--- config.mk ---
export PLATFORM = ihp-sg13g2
export DESIGN_NAME = full_subtractor
export DESIGN_NICKNAME = d
export VERILOG_FILES = /design/src/rtl/full_subtractor_pkg.sv /design/src/rtl/full_subtractor_bit.sv /design/src/rtl/full_subtractor.sv
export SDC_FILE = /design/constraint.sdc
export NUM_CORES = 1
export LEC_CHECK = 0
export ABC_CLOCK_PERIOD_IN_PS = 800
export BUFFER_PORTS_ARGS = -buffer_cell sg13g2_buf_2
export CORE_AREA = 18 18 81 84
export CTS_CLUSTER_DIAMETER = 40
export CTS_CLUSTER_SIZE = 5
export DETAILED_ROUTE_END_ITERATION = 16
export DIE_AREA = 0 0 99 102
export SETUP_SLACK_MARGIN = 0.2
export SKIP_LAST_GASP = 1
export SYNTH_ARGS = -nofsm -noshare
export SYNTH_HDL_FRONTEND = slang
export SYNTH_SLANG_ARGS = --single-unit
--- constraint.sdc ---
create_clock -name clk -period 0.8 [get_ports clk]
set_input_delay 0.04 -clock clk [delete_from_list [all_inputs] [get_ports clk]]
set_output_delay 0.04 -clock clk [all_outputs]
set_load 0.01 [all_outputs]
--- src/rtl/full_subtractor_pkg.sv ---
// Shared bit-level equations for the ripple-borrow subtractor.
package full_subtractor_pkg;

    function automatic logic cell_diff(input logic a, input logic b, input logic bin);
        return a ^ b ^ bin;
    endfunction

    // Borrow when the minuend bit is 0 against a 1, or the bits tie and a borrow arrives.
    function automatic logic cell_borrow(input logic a, input logic b, input logic bin);
        return (~a & b) | (~(a ^ b) & bin);
    endfunction

endpackage

--- src/rtl/full_subtractor_bit.sv ---
// Combinational 1-bit full subtractor cell.
module full_subtractor_bit
    import full_subtractor_pkg::*;
(
    input  logic a_i,
    input  logic b_i,
    input  logic bin_i,
    output logic d_o,
    output logic bout_o
);

    assign d_o    = cell_diff(a_i, b_i, bin_i);
    assign bout_o = cell_borrow(a_i, b_i, bin_i);

endmodule

--- src/rtl/full_subtractor.sv ---
// Ripple-borrow subtractor Diff = A - B - Bin with optional registered output stage.
module full_subtractor #(
    parameter int unsigned WIDTH   = 1,
    parameter bit          REG_OUT = 1'b1
) (
    input  logic             clk,
    input  logic             rst,
    input  logic [WIDTH-1:0] A,
    input  logic [WIDTH-1:0] B,
    input  logic             Bin,
    input  logic             in_valid,
    output logic [WIDTH-1:0] Diff,
    output logic             Borrow,
    output logic             out_valid
);

    logic [WIDTH:0]   borrow_chain;
    logic [WIDTH-1:0] diff_d;

    assign borrow_chain[0] = Bin;

    for (genvar i = 0; i < WIDTH; i++) begin : g_cell
        full_subtractor_bit u_bit (
            .a_i    (A[i]),
            .b_i    (B[i]),
            .bin_i  (borrow_chain[i]),
            .d_o    (diff_d[i]),
            .bout_o (borrow_chain[i+1])
        );
    end

    if (REG_OUT) begin : g_reg
        logic [WIDTH-1:0] diff_q;
        logic             borrow_q;
        logic             valid_q;

        always_ff @(posedge clk) begin
            if (rst) begin
                diff_q   <= '0;
                borrow_q <= 1'b0;
                valid_q  <= 1'b0;
            end else begin
                valid_q <= in_valid;
                // Result holds across idle cycles; only out_valid tracks in_valid.
                if (in_valid) begin
                    diff_q   <= diff_d;
                    borrow_q <= borrow_chain[WIDTH];
                end
            end
        end

        assign Diff      = diff_q;
        assign Borrow    = borrow_q;
        assign out_valid = valid_q;
    end else begin : g_comb
        assign Diff      = diff_d;
        assign Borrow    = borrow_chain[WIDTH];
        assign out_valid = in_valid;
    end

endmodule

==> flow_summary.json, run 1 <==
{
  "wl_per_cell_um": 21.5,
  "routed-via-count": 155,
  "start_util": 0.0683,
  "cts_buffer_depth": 2,
  "drc": 0,
  "cap_violations": 0,
  "yosysSeqAreaShare": 0.536,
  "rows": 17,
  "setup_viol": 0,
  "min_path_type": "input pin to flip-flop",
  "power.total_uw": 384,
  "powerDensity_mw_per_mm2": 976,
  "gp_congestion": 0.436,
  "max_freq_mhz": 2200,
  "port_buffers": 8,
  "slew_headroom": 0.962,
  "ant_nets": 0,
  "final_cell_mix": "buf_2, dfrbpq_1, tiehi, inv_1",
  "irDropWorstVdd_mv": 1.40,
  "yosysWarnings": 1,
  "crit_buf_inv": 1,
  "synth_area_um2": 274,
  "synth-seq-cells": 3,
  "drv_fanout": 0,
  "clock_latency_ps": 140,
  "taps": 0,
  "rsz0062_at_grt": "false",
  "grt_max_degree": 5,
  "ctsHoldBuffers": 0,
  "grt_pass1_vias": 138,
  "finClkSkew_ps": 0,
  "finalHoldViolations": 0,
  "post-route-period-util": 0.569,
  "area_growth_syn_to_layout_pct": 43.7,
  "core_area_mm2": 0.00401,
  "antenna_found_initial": 0,
  "netlist_instances": 17,
  "final_nets": 38,
  "end_kind": "output pin",
  "antenna_cells": 0,
  "grt_pass1_wl_um": 950,
  "track_usage": 0.00991,
  "drt_pre_antenna_iters": 4,
  "drt-initial-drc-count": 25,
  "min_period_ps": 455,
  "start_kind": "flip-flop",
  "crit_fanout": 2,
  "crit_path_start": "Diff$_SDFFE_PP0P_",
  "leakagePower_nw": 226,
  "pwr-share-comb": 0.100,
  "final_common_cell": "buf_2",
  "die_area_mm2": 0.0101,
  "grt.overflow.total": 0,
  "synth_area_leaders": "dfrbpq_1, a21oi_1, nand3_1, o21ai_1, or4_1",
  "cp_top_family": "flip-flops",
  "drv_slew": 0,
  "die_y_um": 102,
  "yosysTopAreaCell": "dfrbpq_1",
  "required_ps": 760,
  "synth_area_per_cell_um2": 16.1,
  "p_sw_frac": 0.196,
  "min_from": "rst",
  "cts.clk_slew.worst_paths_ps": 30,
  "cp_slowest_cell": "dfrbpq_1",
  "die_x_um": 99,
  "clkPwrFrac": 0.335,
  "cts_repair_resize_count": 0,
  "setup_tns_ps": 0,
  "via_per_inst": 5.00,
  "holdWs_ps": 32.4,
  "clock_sinks": 3,
  "layout-drive-gt1-share": 0.387,
  "drt-total-wl_um": 665,
  "tritoncts": "done",
  "power.internal_uw": 309,
  "p_sw_uw": 75.2,
  "reg2reg_from": "Borrow$_SDFFE_PP0P_",
  "p_seq_frac": 0.565,
  "root_buffer": "buf_2",
  "cts_made_buffers": 3,
  "synth.top_cell.area_share": 0.536,
  "crit_chain": "buf_2",
  "htreeDepth": 1,
  "cts_setup_buffers": 0,
  "ios": 9,
  "crit_arrival_ps": 420,
  "status": "finished clean",
  "slowest_delay_ps": 190,
  "crit_type": "flip-flop to output pin",
  "ys_types": 11,
  "worstMarginPinSlew_ps": 95.1
}
[final timing paths]
check | to | depth (start not counted) | slack [ps]
min | out_valid$_SDFF_PP0_ | 2 | 30
min reg2reg | Diff$_SDFFE_PP0P_ | 2 | 330
max reg2reg | Borrow$_SDFFE_PP0P_ | 2 | 370
max | Diff | 1 | 340
[layout make-up]
cell class | instances | area (um2)
Fill cell | 312 | 3620
Tie cell | 3 | 21.8
Timing Repair Buffer | 8 | 72.6
Multi-Input combinational cell | 10 | 102
Clock buffer | 3 | 27.2
Sequential cell | 3 | 147
Inverter | 3 | 18.1
Clock inverter | 1 | 5.44
[cells in the mapped netlist]
library cell,instances
dfrbpq_1,3
a21oi_1,2
nand4_1,1
nor2_1,1
xnor2_1,1
tiehi,1
inv_1,2
nand3_1,2
or4_1,1
inv_2,1
o21ai_1,2
[power by group through the flow]
stage | sequential [mW] | clock, mW | combinational [mW]
global route | 0.218 | 0.140 | 0.0422
detailed placement | 0.219 | 0 | 0.0382
finish | 0.217 | 0.129 | 0.0383
CTS | 0.217 | 0.131 | 0.0384
global placement | 0.219 | 0 | 0.0367
floorplan | 0.221 | 0 | 0.0130
[sequential cells by signal (all words and copies together), names as in the netlist]
name / flops
Borrow: 1
Diff: 1
out_valid: 1
[kinds of logic (layout without fill, tap and decap cells)]
group / count (synthesis) / after routing / share of synthesized area
xor+xnor: 1 / 1 / 0.0530
other cells: 1 / 3 / 0.0265
compound gates: 4 / 4 / 0.132
flops: 3 / 3 / 0.536
buf+inv: 3 / 15 / 0.0662
simple gates: 5 / 5 / 0.185
[stage by stage]
stage	setup slack, ps	cell area, um2	utilization	std cells
2_1_floorplan	366	288	-	19
3_3_place_gp	266	361	0.0900	27
3_5_place_dp	259	361	0.0900	27
4_1_cts	341	394	0.0982	31
5_1_grt	315	394	0.0982	31
6_report	345	394	0.0982	31
[per-layer routing]
layer | wire length, um | global-route usage | share of wire | vias to the layer above
Metal1 | - | - | - | 84
Metal3 | 284 | 0.0111 | 0.43 | 4
Metal5 | 0 | 0 | 0 | -
Metal2 | 355 | 0.0306 | 0.53 | 67
Metal4 | 26 | 0 | 0.039 | 0
[worst reg2reg max path, delay by kind of cell (launching register included)]
| family | cells | stage delay (ps) |
|---|---|---|
| AOI/OAI and AO/OA | 2 | 120 |
| DFF | 1 | 190 |
(Power assumes the default switching activity.)
==> run 2, diff against run 1 <==
--- a/config.mk
+++ b/config.mk
@@ -5,6 +5,7 @@
 export SDC_FILE = /design/constraint.sdc
 export NUM_CORES = 1
 export LEC_CHECK = 0
+export ABC_AREA = 1
 export ABC_CLOCK_PERIOD_IN_PS = 800
 export BUFFER_PORTS_ARGS = -buffer_cell sg13g2_buf_2
 export CORE_AREA = 18 18 81 84
==> run 2 against run 1 <==
Sequential share of layout area decreased by 2.7 points; sequential power about the same; clock power decreased by 3%; power increased by 1.8%; core utilization increased by 0.77 points; synthesized area increased by 11%; register-to-register slack got worse by 80 ps; die area unchanged; critical endpoint is now Diff$_SDFFE_PP0P_; flip-flop and latch count unchanged.
==> flow_summary.json, run 2 <==
{
  "status": "finished clean",
  "grt_pass1_vias": 180,
  "drc": 0,
  "required_ps": 820,
  "ys_types": 11,
  "setup_viol": 0,
  "gp_congestion": 0.508,
  "ys.flop_type": "dfrbpq_1",
  "crit_chain": "inv_1 -> a21oi_1 -> nor2b_2",
  "leakagePower_nw": 223,
  "min_period_ps": 507,
  "cts.clk_slew.worst_paths_ps": 30,
  "finClkSkew_ps": 0,
  "crit_arrival_ps": 530,
  "irDropWorstVdd_mv": 0.747,
  "final_common_cell": "buf_2",
  "crit_buf_inv": 1,
  "track_usage": 0.0116,
  "root_buffer": "buf_2",
  "htreeDepth": 1,
  "cts_setup_buffers": 0,
  "min_path_type": "input pin to flip-flop",
  "wl_per_cell_um": 20.4,
  "grt_max_degree": 4,
  "utilization": 0.106,
  "cts_buffer_depth": 2,
  "layoutNonFillerInstCount": 34,
  "synth_area_leaders": "dfrbpq_1, a21oi_1, nor2b_2, inv_1, nand2_2",
  "synth.most_common_cell": "inv_1",
  "core_area_mm2": 0.00401,
  "start_kind": "flip-flop",
  "synth.top_cell.area_share": 0.482,
  "antenna_found_initial": 0,
  "die_x_um": 99,
  "crit_type": "flip-flop to flip-flop",
  "via_per_inst": 4.56,
  "drv_slew": 0,
  "port_buffers": 8,
  "drv_fanout": 0,
  "crit_fanout": 2,
  "clock_sinks": 3,
  "dp.cells": 30,
  "yosysTopAreaCell": "dfrbpq_1",
  "drt-total-wl_um": 693,
  "powerDensity_mw_per_mm2": 921,
  "end_kind": "flip-flop",
  "final_cell_mix": "buf_2, inv_1, dfrbpq_1, tiehi, a21oi_1",
  "post-route-period-util": 0.633,
  "yosysSeqAreaShare": 0.482,
  "slew_headroom": 0.967,
  "cp_top_family": "flip-flops",
  "power.total_uw": 391,
  "antenna_cells": 0,
  "rsz0062_at_grt": "false",
  "yosysWarnings": 1,
  "cts_made_buffers": 3,
  "final_nets": 41,
  "fin_area_um2": 425,
  "place_area_um2": 392,
  "ctsHoldBuffers": 0,
  "routed-via-count": 155,
  "clock_latency_ps": 130,
  "die_y_um": 102,
  "netlist_instances": 20,
  "synth_area_um2": 305,
  "setup_tns_ps": 0,
  "layout-drive-gt1-share": 0.441,
  "synth-seq-cells": 3,
  "max_freq_mhz": 1970,
  "taps": 0,
  "synth_area_per_cell_um2": 15.2,
  "yosys-top-cells-count": "inv_1, a21oi_1, dfrbpq_1",
  "cp_slowest_cell": "dfrbpq_1",
  "die_area_mm2": 0.0101,
  "ios": 9,
  "slowest_delay_ps": 180,
  "drt_pre_antenna_iters": 2,
  "worstMarginPinSlew_ps": 82.7,
  "start_util": 0.0760,
  "drt-initial-drc-count": 21,
  "rows": 17,
  "tritoncts": "done",
  "cts_repair_resize_count": 0,
  "reg2reg_slack_ps": 290,
  "ant_nets": 0,
  "cap_violations": 0,
  "grt.overflow.total": 0,
  "area_growth_syn_to_layout_pct": 39.3,
  "grt_pass1_wl_um": 1070,
  "finalHoldViolations": 0
}
-- run 2: final cells by class --
class	count	area, um2
clock buffers	3	27.2
clock inverters	1	5.44
fillers	318	3590
inverters	4	21.8
multi-input cells	12	129
flip-flops and latches	3	147
tie cells	3	21.8
repair buffers	8	72.6
-- run 2: per-layer routing --
layer	vias up	routed length, um	GRT usage
Metal3	2	457	0.0260
Metal1	86	-	-
Metal5	-	0	0
Metal4	0	11	0
Metal2	67	224	0.0193
-- run 2: final timing paths --
kind                       start                    to  cells past startpoint
min reg2reg  Borrow$_SDFFE_PP0P_   Borrow$_SDFFE_PP0P_                      2
max            Diff$_SDFFE_PP0P_     Diff$_SDFFE_PP0P_                      3
min                          rst  out_valid$_SDFF_PP0_                      2
max reg2reg    Diff$_SDFFE_PP0P_     Diff$_SDFFE_PP0P_                      3
-- run 2: where the power goes --
part | internal [mW] | switching, mW
clock network | 0.0768 | 0.0477
logic | 0.0257 | 0.0243
registers | 0.214 | 0.00242
-- run 2: kinds of logic (layout without fill, tap and decap cells) --
group           count (synthesis)  after routing  synth area share
compound gates                  4              4             0.119
flops                           3              3             0.482
buf+inv                         4             16            0.0714
simple gates                    6              6             0.208
other cells                     1              3            0.0238
xor+xnor                        2              2            0.0952
-- run 2: metrics by stage --
step	setup slack, ps	hold slack, ps
floorplan	309	95.9
global placement	287	173
detailed placement	280	183
CTS	286	37.3
global route	250	44.0
finish	293	41.3
